==> src/rtl/cube_move_ctrl.sv <==
// Cube move sequencer: turns one start press into quarter-turn requests for the
// rotation datapath, and keeps a BCD count of completed moves for the HEX display.

module cube_bcd_digit (
  input  logic       cin,
  input  logic [3:0] d,
  output logic [3:0] q,
  output logic       cout
);
  always_comb begin
    q    = d;
    cout = 1'b0;
    if (cin) begin
      if (d == 4'd9) begin
        q    = 4'd0;
        cout = 1'b1;
      end else begin
        q = d + 4'd1;
      end
    end
  end
endmodule

module cube_move_ctrl #(
  parameter int ACK_TIMEOUT = 1024,
  parameter int TO_W        = 11
) (
  input  logic        clk,
  input  logic        rst,
  input  logic        start,
  input  logic [5:0]  face_in,
  input  logic [1:0]  rot_ctrl,
  output logic        rot_req,
  output logic [2:0]  rot_face,
  output logic        rot_dir,
  input  logic        rot_ack,
  output logic        busy,
  output logic        done,
  output logic        err,
  output logic [15:0] move_bcd,
  output logic [3:0]  state,
  output logic [1:0]  disp_mode
);
  localparam int NUM_DIGITS = 4;

  typedef enum logic [3:0] {
    S_IDLE  = 4'd0,
    S_CHECK = 4'd1,
    S_ISSUE = 4'd2,
    S_WAIT  = 4'd3,
    S_DONE  = 4'd4,
    S_ERR   = 4'd5
  } state_t;

  state_t cur, nxt;

  logic                             start_q;
  logic [5:0]                       face_q;
  logic [1:0]                       ctrl_q;
  logic [1:0]                       turns;
  logic [TO_W-1:0]                  to_cnt;
  logic [NUM_DIGITS-1:0][3:0]       bcd, bcd_inc;
  logic [NUM_DIGITS:0]              carry;

  logic accept, face_ok, move_ok, ack_hit, to_hit;

  function automatic logic [2:0] enc_face(input logic [5:0] f);
    logic [2:0] r;
    r = 3'd0;
    for (int i = 0; i < 6; i++)
      if (f[i]) r = 3'(i);
    return r;
  endfunction

  assign accept  = start & ~start_q & (cur == S_IDLE);
  assign face_ok = (face_q != 6'd0) && ((face_q & (face_q - 6'd1)) == 6'd0);
  assign move_ok = face_ok && (ctrl_q != 2'd3);
  // Acks are only meaningful while a request is outstanding.
  assign ack_hit = rot_ack & rot_req;
  assign to_hit  = (to_cnt == TO_W'(ACK_TIMEOUT - 1));

  // Ripple-carry BCD increment; carry out of the top digit is dropped so 9999 wraps.
  assign carry[0] = 1'b1;
  for (genvar g = 0; g < NUM_DIGITS; g++) begin : g_digit
    cube_bcd_digit u_digit (
      .cin  (carry[g]),
      .d    (bcd[g]),
      .q    (bcd_inc[g]),
      .cout (carry[g+1])
    );
  end

  always_comb begin
    nxt = cur;
    case (cur)
      S_IDLE:  if (accept) nxt = S_CHECK;
      S_CHECK: nxt = move_ok ? S_ISSUE : S_ERR;
      S_ISSUE: nxt = S_WAIT;
      S_WAIT: begin
        if (ack_hit)     nxt = (turns == 2'd1) ? S_DONE : S_ISSUE;
        else if (to_hit) nxt = S_ERR;
      end
      S_DONE:  nxt = S_IDLE;
      S_ERR:   nxt = S_IDLE;
      default: nxt = S_IDLE;
    endcase
  end

  always_ff @(posedge clk) begin
    if (rst) cur <= S_IDLE;
    else     cur <= nxt;
  end

  always_ff @(posedge clk) begin
    if (rst) begin
      start_q  <= 1'b1;
      face_q   <= 6'd0;
      ctrl_q   <= 2'd0;
      turns    <= 2'd0;
      to_cnt   <= '0;
      rot_req  <= 1'b0;
      rot_face <= 3'd0;
      rot_dir  <= 1'b0;
      err      <= 1'b0;
      bcd      <= '0;
    end else begin
      start_q <= start;
      case (cur)
        S_IDLE: begin
          if (accept) begin
            face_q <= face_in;
            ctrl_q <= rot_ctrl;
          end
        end
        S_CHECK: begin
          if (move_ok) begin
            err      <= 1'b0;
            turns    <= (ctrl_q == 2'd2) ? 2'd2 : 2'd1;
            rot_dir  <= (ctrl_q == 2'd1);
            rot_face <= enc_face(face_q);
          end
        end
        S_ISSUE: begin
          rot_req <= 1'b1;
          to_cnt  <= '0;
        end
        S_WAIT: begin
          if (ack_hit) begin
            rot_req <= 1'b0;
            turns   <= turns - 2'd1;
          end else if (to_hit) begin
            rot_req <= 1'b0;
          end else begin
            to_cnt <= to_cnt + TO_W'(1);
          end
        end
        S_DONE:  bcd <= bcd_inc;
        S_ERR:   err <= 1'b1;
        default: ;
      endcase
    end
  end

  assign state     = cur;
  assign busy      = (cur != S_IDLE);
  assign done      = (cur == S_DONE);
  assign move_bcd  = bcd;
  assign disp_mode = err ? 2'd2 : (busy ? 2'd1 : 2'd0);

endmodule

==> config.mk <==
export PLATFORM = ihp-sg13g2
export DESIGN_NAME = cube_move_ctrl
export DESIGN_NICKNAME = d
export VERILOG_FILES = /design/src/rtl/cube_move_ctrl.sv
export SDC_FILE = /design/constraint.sdc
export NUM_CORES = 1
export LEC_CHECK = 0
export BUFFER_PORTS_ARGS = -buffer_cell sg13g2_buf_2
export CAP_MARGIN = 20
export CORE_AREA = 35 35 175 109
export DETAILED_ROUTE_END_ITERATION = 7
export DIE_AREA = 0 0 210 144
export PLACE_DENSITY = 0.82
export SETUP_SLACK_MARGIN = 0.15
export SLEW_MARGIN = 20
export SYNTH_ARGS = -nofsm -noshare
export SYNTH_HDL_FRONTEND = slang
export SYNTH_SLANG_ARGS = --single-unit
export TNS_END_PERCENT = 30
==> constraint.sdc <==
create_clock -name clk -period 2 [get_ports clk]
set_input_delay 0.1 -clock clk [delete_from_list [all_inputs] [get_ports clk]]
set_output_delay 0.1 -clock clk [all_outputs]
set_load 0.02 [all_outputs]
Word level (Yosys, flattened, before mapping)
Cells that the tools add are included.
{"block": "word_totals", "reg_bits": 48, "word_cells": 99}
{"block": "classes", "addsub": 7, "n_eq_ne": 20, "n_mux": 34, "bitwise": 5, "reduce_logical": 19}
{"operator": "two-way mux 4 bit", "count": 7}
{"operator": "two-way mux 11 bit", "count": 2}
{"operator": "case mux 11 bit (2 select lines)", "count": 1}
{"operator": "two-way mux 3 bit", "count": 6}
{"operator": "adder 4 x 1 -> 4 bit (second input constant)", "count": 4}
{"operator": "== test 4 bit (second input constant)", "count": 4}
{"operator": "case mux 4 bit (4 select lines)", "count": 1}
{"operator": "AND reduction 2 bit", "count": 8}
{"operator": "!= test 2 bit (second input constant)", "count": 6}
{"operator": "adder 11 x 1 -> 11 bit (second input constant)", "count": 1}
{"operator": "== test 11 x 10 -> 1 bit (second input constant)", "count": 1}
{"operator": "two-way mux 1 bit", "count": 10}
{"operator": "== test 4 x 2 -> 1 bit (second input constant)", "count": 2}
{"operator": "== test 4 x 3 -> 1 bit (second input constant)", "count": 2}
{"operator": "two-way mux 2 bit", "count": 4}
{"operator": "AND 6 bit", "count": 1}
{"operator": "logical NOT 6 bit", "count": 1}
{"operator": "AND reduction 3 bit", "count": 2}
{"operator": "nonzero test 2 bit", "count": 3}
{"operator": "nonzero test 6 bit", "count": 1}
{"operator": "subtractor 6 x 1 -> 6 bit (second input constant)", "count": 1}
{"operator": "== test 2 x 1 -> 1 bit (second input constant)", "count": 2}
{"operator": "== test 4 x 1 -> 1 bit (second input constant)", "count": 1}
{"operator": "logical NOT 4 bit", "count": 1}
{"operator": "9 further kinds", "count": 13}

Depth between registers and ports, before layout
Gate-level depths: netlist (run 1).
{"block": "logic_depth", "depth_word": 7, "mapped_depth": 7, "mapped_depth_nobuf": 5}

By module
A second synthesis (run 1) with hierarchy kept.
{"block": "hier_totals", "cells_unflattened": 335, "area_unflattened_um2": 5151.0}
{"mod": "cube_move_ctrl", "instances": 1, "cells_each": 275, "area_per_inst_um2": 4490.6, "seq_area_each_um2": 2302.5}
{"mod": "cube_bcd_digit", "instances": 4, "cells_each": 15, "area_per_inst_um2": 165.1, "seq_area_each_um2": 0.0}

Worst setup path after synthesis (run 1)
Ideal clock, no wire load.
{"block": "synth_path", "kind": "register -> register", "start": "reg to_cnt[0]", "end": "reg to_cnt[4]", "setup_ns": 0.126, "arrival_ns": 1.020, "required_ns": 1.874, "path_slack_ns": 0.854, "path_stages_with_launch": 7, "synth_period_minus_slack_ns": 1.146, "cell_sequence": "dfrbpq_1 -> nand4_1 -> nor4_2 -> or2_1 -> buf_8 -> o21ai_1 -> a21oi_2"}
{"block": "synth_via", "elab_chain_cells": 4, "elab_cells_between_ends": 7, "cone_classes": "add/sub: 1; eq/ne: 2; mux: 3; reduce/logical: 1"}
{"element": "start: declaration", "line": "61", "source": "logic [TO_W-1:0] to_cnt;"}
{"element": "start signal: assignment", "line": "154", "source": "to_cnt <= to_cnt + TO_W'(1);"}
{"element": "adder 11 x 1 -> 11 bit", "line": "154"}
{"element": "two-way mux 11 bit", "line": "151", "source": "end else if (to_hit) begin"}
{"element": "two-way mux 11 bit", "line": "148", "source": "if (ack_hit) begin"}
{"element": "case mux 11 bit (2 select lines)", "line": "128", "source": "case (cur)"}
Several ways; a longest one is shown, not always the timed one. The select of a mux whose other input is x is not followed.
A chain may end at the register's enable or synchronous reset.

Worst setup path after layout (run 1)
{"block": "layout_path", "start": "reg cur[1] (netlist: state[1])", "end": "reg face_q[2]"}
{"block": "layout_via", "elab_chain_cells": 3}
{"element": "start: declaration", "line": "55", "source": "state_t cur, nxt;"}
{"element": "start signal: assignment", "line": "111", "source": "else cur <= nxt;"}
{"element": "logical NOT 4 bit (*)", "line": "75, 128"}
{"element": "AND 1 bit", "line": "75", "source": "assign accept = start & ~start_q & (cur == S_IDLE);"}
{"element": "AND reduction 2 bit (no line) (*)"}
{"element": "end signal: assignment", "line": "131", "source": "face_q <= face_in;"}
{"element": "end: declaration", "line": "58", "source": "logic [5:0] face_q;"}
Every way passes the cells marked *; elsewhere a longest branch is shown, timed or not.

==> results.json, run 1 <==
{
  "crit_chain": "buf_1, nor3_1, nand3b_1, mux2_1, and2_1",
  "seqPwrFrac_pct": 65.2,
  "synth.area.top_cells": "dfrbpq_1 46%, o21ai_1 5.6%, mux2_1 4.0%, nor2_1 3.9%, a21oi_1 3.6%",
  "clock-sinks": 47,
  "fin_area_um2": 5860,
  "netSwitchingFraction_pct": 16.4,
  "numPortBuffers": 40,
  "n_antenna_cell": 0,
  "hold_viol_final": 0,
  "drv_fanout": 0,
  "synth-seq-cells": 47,
  "gr-usage-all-layers_pct": 4.14,
  "p_comb_share_pct": 6.7,
  "tns_ns": 0,
  "critPathLaunchType": "register",
  "r2r_start": "state[1]",
  "status": "finished, final reports clean",
  "h-tree-depth": 3,
  "vias": 2487,
  "critical_path_buf_inv_count": 1,
  "first_pass_iters": 4,
  "taps": 0,
  "rows": 18,
  "cts_buffer_depth": 2,
  "fill_cells": 516,
  "gp_congestion": 0.501,
  "skew_ns": 0.00210,
  "crit_fanout": 8,
  "power_frac_clock_pct": 28.1,
  "synth_cell_types": 34,
  "arrival_ns": 1.51,
  "dieArea_um2": 30200,
  "cts_tree": "done",
  "routedWlPerCell_um": 22.9,
  "r2r-end": "face_q[2]",
  "crit_cells": 5,
  "grt_pass1_wl_um": 14900,
  "synth_flop_cell": "dfrbpq_1",
  "ir_drop_uv": 5270,
  "die_y_um": 144,
  "postPlaceCellArea_um2": 5650,
  "cp-startpoint": "state[1]",
  "rsz0062_at_grt": "no",
  "critical_path.top_delay_family": "simple AND/OR/NAND/NOR gates",
  "drtIter0Drc": 152,
  "p_leak_nw": 251,
  "critical_path_required_ns": 2.05,
  "die_w_um": 210,
  "final_layout_size_suffix_gt1_share_pct": 14.0,
  "grt_max_degree": 9,
  "slew_headroom_pct": 81.6,
  "holdWs_ns": 0.110,
  "slew_violations": 0,
  "cpMaxStageDelayCell": "nand3b_1",
  "p_switching_w": 0.000330,
  "ctsResizeCount": 0,
  "synth.yosys.seq_area_share_pct": 46.1,
  "nets": 433,
  "tightestPinTransition_ns": 0.462,
  "antenna_found_initial": 0,
  "period_needed_ns": 1.46,
  "endpoint": "face_q[2]",
  "cts_made_buffers": 9,
  "drc": 0,
  "areaGrowthSynthToFinish_pct": 17.3,
  "synth_top_area_share_pct": 46.1,
  "final_antenna_net_count": 0,
  "cp-end-kind": "register",
  "cts_hold_buf": 0,
  "clock.fmax_mhz": 685,
  "cts.clk_slew.worst_paths_ns": 0.03,
  "setup_viol": 0,
  "cts-root-buf": "buf_8",
  "cap_violations": 0,
  "clk_latency_ns": 0.17,
  "yosys.cell_count.top_type": "dfrbpq_1",
  "syn-cell-area_um2": 5000,
  "finalCritPeriodShare_pct": 73.0,
  "viasPerCell": 5.92,
  "grt_pass1_vias": 2318,
  "synth.avg_cell_area_um2": 15.2,
  "initial_core_util_pct": 52.6,
  "grt.overflow.total": 0,
  "hpwl_um": 7780,
  "max_stage_delay_ns": 0.45,
  "r2r_slack_ns": 0.54,
  "core_um2": 9500,
  "syn_inst": 328,
  "ys_warn_count": 1,
  "synthTopCellsByCount": "47 x dfrbpq_1, 31 x o21ai_1, 27 x nor2_1",
  "powerDensity_nw_per_um2": 342,
  "hp-class": "input pin to register",
  "fin_util_pct": 61.7,
  "intPower_w": 0.00168,
  "drt_wl_total_um": 9620,
  "ios": 42,
  "crit_type": "register to register",
  "reg2reg_depth": 5,
  "postCtsSetupBuffers": 0,
  "synth_area_leader_cell": "dfrbpq_1"
}
per-layer routing:
layer	wire, µm	vias up	global-route usage [%]	part of all wire (%)
Metal5	0	-	0	0
Metal4	286	0	0	3.0
Metal3	4090	55	6.43	43
Metal2	5240	1133	10.5	54
Metal1	-	1299	-	-
worst reg2reg max path: cells and delay by family, from the launching register on:
| family | cells | stage delay, ns |
|---|---|---|
| buffers and inverters | 1 | 0.16 |
| flip-flops | 1 | 0.22 |
| multiplexers | 1 | 0.23 |
| AND/OR/NAND/NOR | 3 | 0.73 |
power by group through the flow:
stage	Combinational (W)	Sequential, W	Clock (W)
finish	0.000134	0.00131	0.000564
global route	0.000149	0.00131	0.000610
CTS	0.000133	0.00131	0.000581
detailed placement	0.000133	0.00132	0
global placement	0.000129	0.00132	0
floorplan	0.0000928	0.00132	0
metrics by stage:
stage | total power [W] | setup WS (ns) | cells
2_1_floorplan | 0.00141 | 0.854 | 374
3_3_place_gp | 0.00145 | 0.626 | 410
3_5_place_dp | 0.00145 | 0.558 | 410
4_1_cts | 0.00202 | 0.533 | 420
5_1_grt | 0.00207 | 0.408 | 420
6_report | 0.00201 | 0.540 | 420
worst min-delay path by stage:
stage	start	to	slack, ns	cells past startpoint
5_1_grt	start	start_q	0.11	3
3_3_place_gp	to_cnt[10]	to_cnt[10]	0.26	2
3_5_place_dp	to_cnt[10]	to_cnt[10]	0.27	2
4_1_cts	start	start_q	0.1	3
6_report	start	start_q	0.11	3
2_1_floorplan	start	start_q	0.21	2
cells in the final DEF (no fill, tap or decap):
cell,netlist,layout
nor3_1,14,14
nand2_1,25,25
a21oi_1,20,20
nor4_2,2,2
or4_1,3,3
buf_1,13,12
or2_1,3,3
nor2_2,1,1
buf_8,1,9
tielo,1,1
buf_2,2,40
nand3_1,10,10
or3_1,2,2
nor4_1,7,7
a221oi_1,1,1
or3_2,1,1
nand3b_1,7,7
dfrbpq_1,47,47
a22oi_1,3,3
nor2b_1,11,11
nand2b_1,11,11
o21ai_1,31,31
nor3_2,1,1
mux2_1,11,11
and2_1,17,17
tiehi,1,47
nor2_1,27,27
and4_1,3,3
inv_1,23,24
a21oi_2,5,5
a21o_1,2,2
and3_1,3,3
xnor2_1,8,8
nand4_1,11,11
layout make-up:
| type | count | area [µm²] | area share, % |
|---|---|---|---|
| inverter | 23 | 125 | 2.13 |
| multi-input combinational | 240 | 2420 | 41.3 |
| clock inverter | 1 | 5.44 | 0.0928 |
| clock buffer | 9 | 212 | 3.62 |
| tie | 48 | 348 | 5.94 |
| sequential | 47 | 2300 | 39.3 |
| timing repair buffer | 52 | 450 | 7.67 |
sequential cells by signal, indices dropped and copies added, names as in the netlist:
| signal | flops |
|---|---|
| to_cnt | 11 |
| state | 3 |
| move_bcd | 16 |
| rot_face | 3 |
| turns | 2 |
| err | 1 |
| ctrl_q | 2 |
| face_q | 6 |
| rot_dir | 1 |
| rot_req | 1 |
| start_q | 1 |
kinds of logic after synthesis:
logic type             count (synthesis)  share of synthesized area, %
AO/OA/AOI/OAI                         62                          12.2
multiplexers                          11                          3.99
other                                  2                         0.290
AND/OR/NAND/NOR                      159                          29.9
flip-flops                            47                          46.1
buffers and inverters                 39                          5.23
XOR/XNOR                               8                          2.32
Note: power is estimated with default switching activity, not from simulation.
==> inputs of run 2 (changes only) <==
--- a/config.mk
+++ b/config.mk
@@ -5,12 +5,13 @@
 export SDC_FILE = /design/constraint.sdc
 export NUM_CORES = 1
 export LEC_CHECK = 0
+export ABC_AREA = 1
 export BUFFER_PORTS_ARGS = -buffer_cell sg13g2_buf_2
 export CAP_MARGIN = 20
-export CORE_AREA = 35 35 175 109
+export CORE_AREA = 35 35 169 106
 export DETAILED_ROUTE_END_ITERATION = 7
-export DIE_AREA = 0 0 210 144
-export PLACE_DENSITY = 0.82
+export DIE_AREA = 0 0 204 141
+export PLACE_DENSITY = 0.83
 export SETUP_SLACK_MARGIN = 0.15
 export SLEW_MARGIN = 20
 export SYNTH_ARGS = -nofsm -noshare
==> constraint.sdc (replaced) <==
create_clock -name clk -period 1.4 [get_ports clk]
set_input_delay 0.07 -clock clk [delete_from_list [all_inputs] [get_ports clk]]
set_output_delay 0.07 -clock clk [all_outputs]
set_load 0.02 [all_outputs]
==> run 2 against run 1 <==
Against the previous run:
- hold slack worse by 0.072 ns
- non-clock buffer count is 27 higher
- clock-buffer cell count is 6 higher
- sequential cell count stayed put
- die area is 4.9% lower
- final cell count is 7.1% higher
- routed wire length is 2.9% higher
- critical path type unchanged
==> results.json, run 2 <==
{
  "nets": 457,
  "status": "finished, final reports clean",
  "hold_depth": 3,
  "rsz0062_at_grt": "yes",
  "synth.area.top_cells": "dfrbpq_1 50%, a21oi_1 6.6%, nand2_1 6.4%, nor2_1 6.2%, inv_1 5.1%",
  "p_leak_nw": 230,
  "first_pass_iters": 4,
  "period_needed_ns": 1.36,
  "clock-sinks": 47,
  "drt_wl_total_um": 9890,
  "taps": 0,
  "pre_cts_ws_ns": 0.0671,
  "h-tree-depth": 3,
  "clk_latency_ns": 0.23,
  "slew_headroom_pct": 89.8,
  "vias": 2406,
  "ys_warn_count": 1,
  "tightestPinTransition_ns": 0.255,
  "largest_reg_flops": 16,
  "slew_violations": 0,
  "synth_flop_cell": "dfrbpq_1",
  "syn_inst": 320,
  "cts-root-buf": "buf_4",
  "final_antenna_net_count": 0,
  "postPlaceCellArea_um2": 5390,
  "gp_congestion": 0.518,
  "dieArea_um2": 28800,
  "viasPerCell": 5.35,
  "areaGrowthSynthToFinish_pct": 28.1,
  "core_um2": 9110,
  "reg2reg_depth": 11,
  "ir_drop_uv": 5940,
  "worst_slack_ns": 0.0369,
  "holdWs_ns": 0.0383,
  "drtIter0Drc": 130,
  "r2r_slack_ns": 0.04,
  "cts_buffer_depth": 2,
  "synth.avg_cell_area_um2": 14.2,
  "cp-end-kind": "register",
  "rows": 18,
  "setup_viol": 0,
  "yosys.cell_count.top_type": "dfrbpq_1",
  "initial_core_util_pct": 50.0,
  "synth_top_area_share_pct": 50.5,
  "synthTopCellsByCount": "47 x dfrbpq_1, 43 x inv_1, 40 x nand2_1",
  "synth-seq-cells": 47,
  "crit_type": "register to register",
  "synth_cell_types": 23,
  "synth.yosys.seq_area_share_pct": 50.5,
  "ios": 42,
  "cts.clk_slew.worst_paths_ns": 0.05,
  "drc": 0,
  "cts_made_buffers": 9,
  "critPathLaunchType": "register",
  "routedWlPerCell_um": 22.0,
  "final_common_cell": "tiehi",
  "drv_fanout": 0,
  "fin_area_um2": 5840,
  "die_y_um": 141,
  "hpwl_um": 7840,
  "critical_path_required_ns": 1.52,
  "grt_pass1_wl_um": 14800,
  "hold_viol_final": 0,
  "cap_violations": 0,
  "mostFrequentLayoutCells": "47 x tiehi, 44 x buf_2, 41 x dfrbpq_1, 39 x inv_1, 36 x buf_1",
  "gr-usage-all-layers_pct": 4.46,
  "die_w_um": 204,
  "syn-cell-area_um2": 4560,
  "total_power_w": 0.00293,
  "final-seq-area_um2": 2310,
  "multi_input_area_um2": 2040,
  "crit_fanout": 3,
  "synth_area_leader_cell": "dfrbpq_1",
  "antenna_found_initial": 0,
  "n_antenna_cell": 0,
  "clock.fmax_mhz": 734,
  "powerDensity_nw_per_um2": 501,
  "grt_pass1_vias": 2473,
  "final_layout_size_suffix_gt1_share_pct": 24.4,
  "finalCritPeriodShare_pct": 97.4,
  "arrival_ns": 1.48,
  "grt.overflow.total": 0,
  "fill_cells": 478,
  "cts_tree": "done",
  "grt_max_degree": 9,
  "hp-class": "input pin to register",
  "skew_ns": 0.00462,
  "numPortBuffers": 40
}
## run 2: cell types whose count changed after synthesis, moves of 8 or more
cell     delta
a21oi_1    +13
nor2_1     +12
nor2b_1     -8
mux2_1     -11
nand2_1    +15
nand4_1     -8
and2_1     -14
nand2_2     +8
nand3_1    +10
o21ai_1    -13
inv_1      +20
nor3_1     +10
## run 2: worst max-delay path, stage by stage, from the launching register on
cell and delay, ns:
dfrbpq_2 0.21, nand2_2 0.07, nor3_2 0.11, nand4_1 0.17, nor3_2 0.15, nand3_1 0.15, nand2_2 0.06, nand2_2 0.07
buf_2 0.11, nand2_1 0.04, nand2_1 0.05, nor2_1 0.05
## run 2: cell families after synthesis
| logic type | after synthesis | synth area share [%] |
|---|---|---|
| and+or+nand+nor | 161 | 30.2 |
| buffers and inverters | 54 | 7.24 |
| AOI/OAI and AO/OA | 52 | 10.5 |
| DFF | 47 | 50.5 |
| xor gates and xnor gates | 4 | 1.27 |
| other | 2 | 0.318 |
## run 2: layout make-up
class,instances,area share (%)
flip-flops and latches,47,39.6
multi-input cells,217,35.0
clock buffers,15,2.98
inverters,43,4.16
clock inverters,1,0.0932
repair buffers,79,12.2
tie cells,48,5.96
## run 2: what timing repair did
action                                  in CTS  in global routing
endpoints found under the hold margin        4                  0
pin swaps                                    0                 14
gates cloned                                 0                  0
hold buffers                                 2                  0
resized for setup                            3                 42
setup buffers                                0                  7
endpoints found under the setup margin      24                 31
## run 2: through the flow
step	cells	utilization [%]	TNS [ns]
floorplan	366	-	0
global placement	425	59.1	0
detailed placement	425	59.1	0
CTS	443	61.6	0
global route	450	64.1	-0.108
finish	450	64.1	0
## run 2: path summary, 6_finish.rpt
check	startpoint	endpoint
setup reg to reg	to_cnt[1]	to_cnt[5]
setup / recovery	to_cnt[1]	to_cnt[5]
hold reg to reg	rot_dir	rot_dir
hold / removal	rot_ctrl[0]	ctrl_q[0]
## run 2: where the power goes
group          total (W)  switching (W)  internal (W)
clock           0.000594       0.000307      0.000287
sequential       0.00195      0.0000408       0.00191
combinational   0.000385       0.000234      0.000150
total            0.00293       0.000582       0.00234
## run 2: routing by layer
metal	routed length, µm	GRT usage, %	up-vias	share of wire, %
Metal1	-	-	1281	-
Metal3	5050	8.48	62	51
Metal2	4600	9.43	1063	47
Metal5	0	0	-	0
Metal4	244	0	0	2.5
==> inputs of run 3 (changes only) <==
--- a/config.mk
+++ b/config.mk
@@ -5,13 +5,12 @@
 export SDC_FILE = /design/constraint.sdc
 export NUM_CORES = 1
 export LEC_CHECK = 0
-export ABC_AREA = 1
 export BUFFER_PORTS_ARGS = -buffer_cell sg13g2_buf_2
 export CAP_MARGIN = 20
-export CORE_AREA = 35 35 169 106
+export CORE_AREA = 35 35 175 109
 export DETAILED_ROUTE_END_ITERATION = 7
-export DIE_AREA = 0 0 204 141
-export PLACE_DENSITY = 0.83
+export DIE_AREA = 0 0 210 144
+export PLACE_DENSITY = 0.78
 export SETUP_SLACK_MARGIN = 0.15
 export SLEW_MARGIN = 20
 export SYNTH_ARGS = -nofsm -noshare
==> constraint.sdc (replaced) <==
create_clock -name clk -period 1.4 [get_ports clk]
set_input_delay 0.07 -clock clk [delete_from_list [all_inputs] [get_ports clk]]
set_output_delay 0.07 -clock clk [all_outputs]
set_load 0.05 [all_outputs]
==> run 3 against run 2 <==
Against the previous run:
- via count grew 6.5%
- sequential power shrank 4%
- clock power grew 47%
- highest routed layer unchanged
- largest power group unchanged
- combinational power shrank 43%
- critical endpoint is now state[2]
- critical path depth shrank 5
- non-clock buffer count shrank 11
- maximum frequency grew 11%
- clock skew is essentially flat
- routed wire length grew 3.8%
==> results.json, run 3 (synthesis results as in run 1) <==
{
  "drtIter0Drc": 133,
  "nets": 449,
  "grt_max_degree": 9,
  "slew_headroom_pct": 91.6,
  "crit_fanout": 4,
  "critical_path_buf_inv_count": 1,
  "tns_ns": 0,
  "antenna_found_initial": 0,
  "multi_input_area_um2": 2430,
  "vias": 2563,
  "core_um2": 9500,
  "finalCritPeriodShare_pct": 87.6,
  "clk_latency_ns": 0.17,
  "cts_buffer_depth": 2,
  "holdWs_ns": 0.0681,
  "rsz0062_at_grt": "yes",
  "crit_chain": "nand4_1, buf_1, nor3_2, o21ai_1, and2_1, nor4_1",
  "cap_violations": 0,
  "fin_util_pct": 63.6,
  "tightestPinTransition_ns": 0.212,
  "largest_reg_flops": 16,
  "skew_ns": 0.00498,
  "arrival_ns": 1.24,
  "hp-class": "input pin to register",
  "rows": 18,
  "period_needed_ns": 1.23,
  "h-tree-depth": 3,
  "routedWlPerCell_um": 23.2,
  "cts.clk_slew.worst_paths_ns": 0.03,
  "hold_viol_final": 0,
  "gp_congestion": 0.507,
  "cts_tree": "done",
  "die_w_um": 210,
  "powerDensity_nw_per_um2": 490,
  "gr-usage-all-layers_pct": 4.36,
  "final_common_cell": "tiehi",
  "fin_area_um2": 6050,
  "areaGrowthSynthToFinish_pct": 21.0,
  "ir_drop_uv": 5920,
  "fill_cells": 496,
  "hpwl_um": 8160,
  "final_antenna_net_count": 0,
  "initial_core_util_pct": 52.6,
  "crit_type": "register to register",
  "cts-root-buf": "buf_8",
  "numPortBuffers": 40,
  "first_pass_iters": 4,
  "clock-sinks": 47,
  "final_layout_size_suffix_gt1_share_pct": 15.4,
  "mostFrequentLayoutCells": "47 x tiehi, 44 x dfrbpq_1, 42 x buf_2, 31 x o21ai_1, 31 x buf_1",
  "ios": 42,
  "dieArea_um2": 30200,
  "taps": 0,
  "critical_path_required_ns": 1.42,
  "p_leak_nw": 245,
  "clock.fmax_mhz": 816,
  "n_antenna_cell": 0,
  "viasPerCell": 5.80,
  "cts_made_buffers": 9,
  "status": "finished, final reports clean",
  "total_power_w": 0.00296,
  "setup_viol": 0,
  "drt_wl_total_um": 10300,
  "grt_pass1_wl_um": 15800,
  "final-seq-area_um2": 2310,
  "critPathLaunchType": "register",
  "slew_violations": 0,
  "drc": 0,
  "drv_fanout": 0,
  "grt_pass1_vias": 2430,
  "max_stage_delay_ns": 0.22,
  "cpMaxStageDelayCell": "dfrbpq_1",
  "postPlaceCellArea_um2": 5700,
  "die_y_um": 144,
  "cp-end-kind": "register",
  "grt.overflow.total": 0,
  "critical_path.top_delay_family": "simple AND/OR/NAND/NOR gates"
}
==> run 3: cell count changes in the layout (fill, tap and decap cells not counted), sizes merged, moves of 9 or more <==
cell and change:
nand2 -23, inv -20, nor2 -17, and2 +14
o21ai +13, mux2 +11, nor3 -11, nand3 -10
a21oi -9, buf -9
==> run 3: final cells by class <==
type                    instances  area share, %
clock inverters                 1         0.0900
inverters                      23           2.07
clock buffers                  15           4.23
multi-input cells             240           40.1
repair buffers                 68           9.54
tie cells                      48           5.76
flip-flops and latches         47           38.2
==> run 3: power by group <==
part	total [W]	internal, W	switching (W)
registers	0.00187	0.00185	0.0000201
logic	0.000220	0.0000765	0.000144
clock network	0.000873	0.000523	0.000350
total	0.00296	0.00245	0.000514
==> run 3: path summary, 6_finish.rpt <==
kind	startpoint	endpoint	slack (ns)	depth (start not counted)
max	to_cnt[5]	state[2]	0.17	6
min	rst	move_bcd[13]	0.07	2
max reg2reg	to_cnt[5]	state[2]	0.17	6
min reg2reg	to_cnt[10]	to_cnt[10]	0.27	2
==> run 3: timing repair <==
item / CTS / global route
gates resized for setup: 0 / 5
hold buffers: 0 / 0
setup buffers: 1 / 8
cloned: 0 / 0
pin swaps: 1 / 5
endpoints found under the setup margin: 7 / 14
==> run 3: metrics by stage <==
step / setup slack, ns / std cells
after floorplan: 0.172 / 374
after detailed placement: 0.120 / 417
after global routing: 0.116 / 442
after CTS: 0.155 / 434
final: 0.174 / 442
after global placement: 0.211 / 417
==> run 3: worst register-to-register path, delay by kind of cell (launching register included) <==
family | cells | stage delay, ns
DFF | 1 | 0.22
and+or+nand+nor | 4 | 0.59
buffers and inverters | 1 | 0.13
AOI/OAI and AO/OA | 1 | 0.12
==> run 3: per-layer routing <==
metal	global-route usage (%)	wire length (µm)
Metal2	11.3	5610
Metal3	6.66	4220
Metal4	0	437
Metal5	0	0
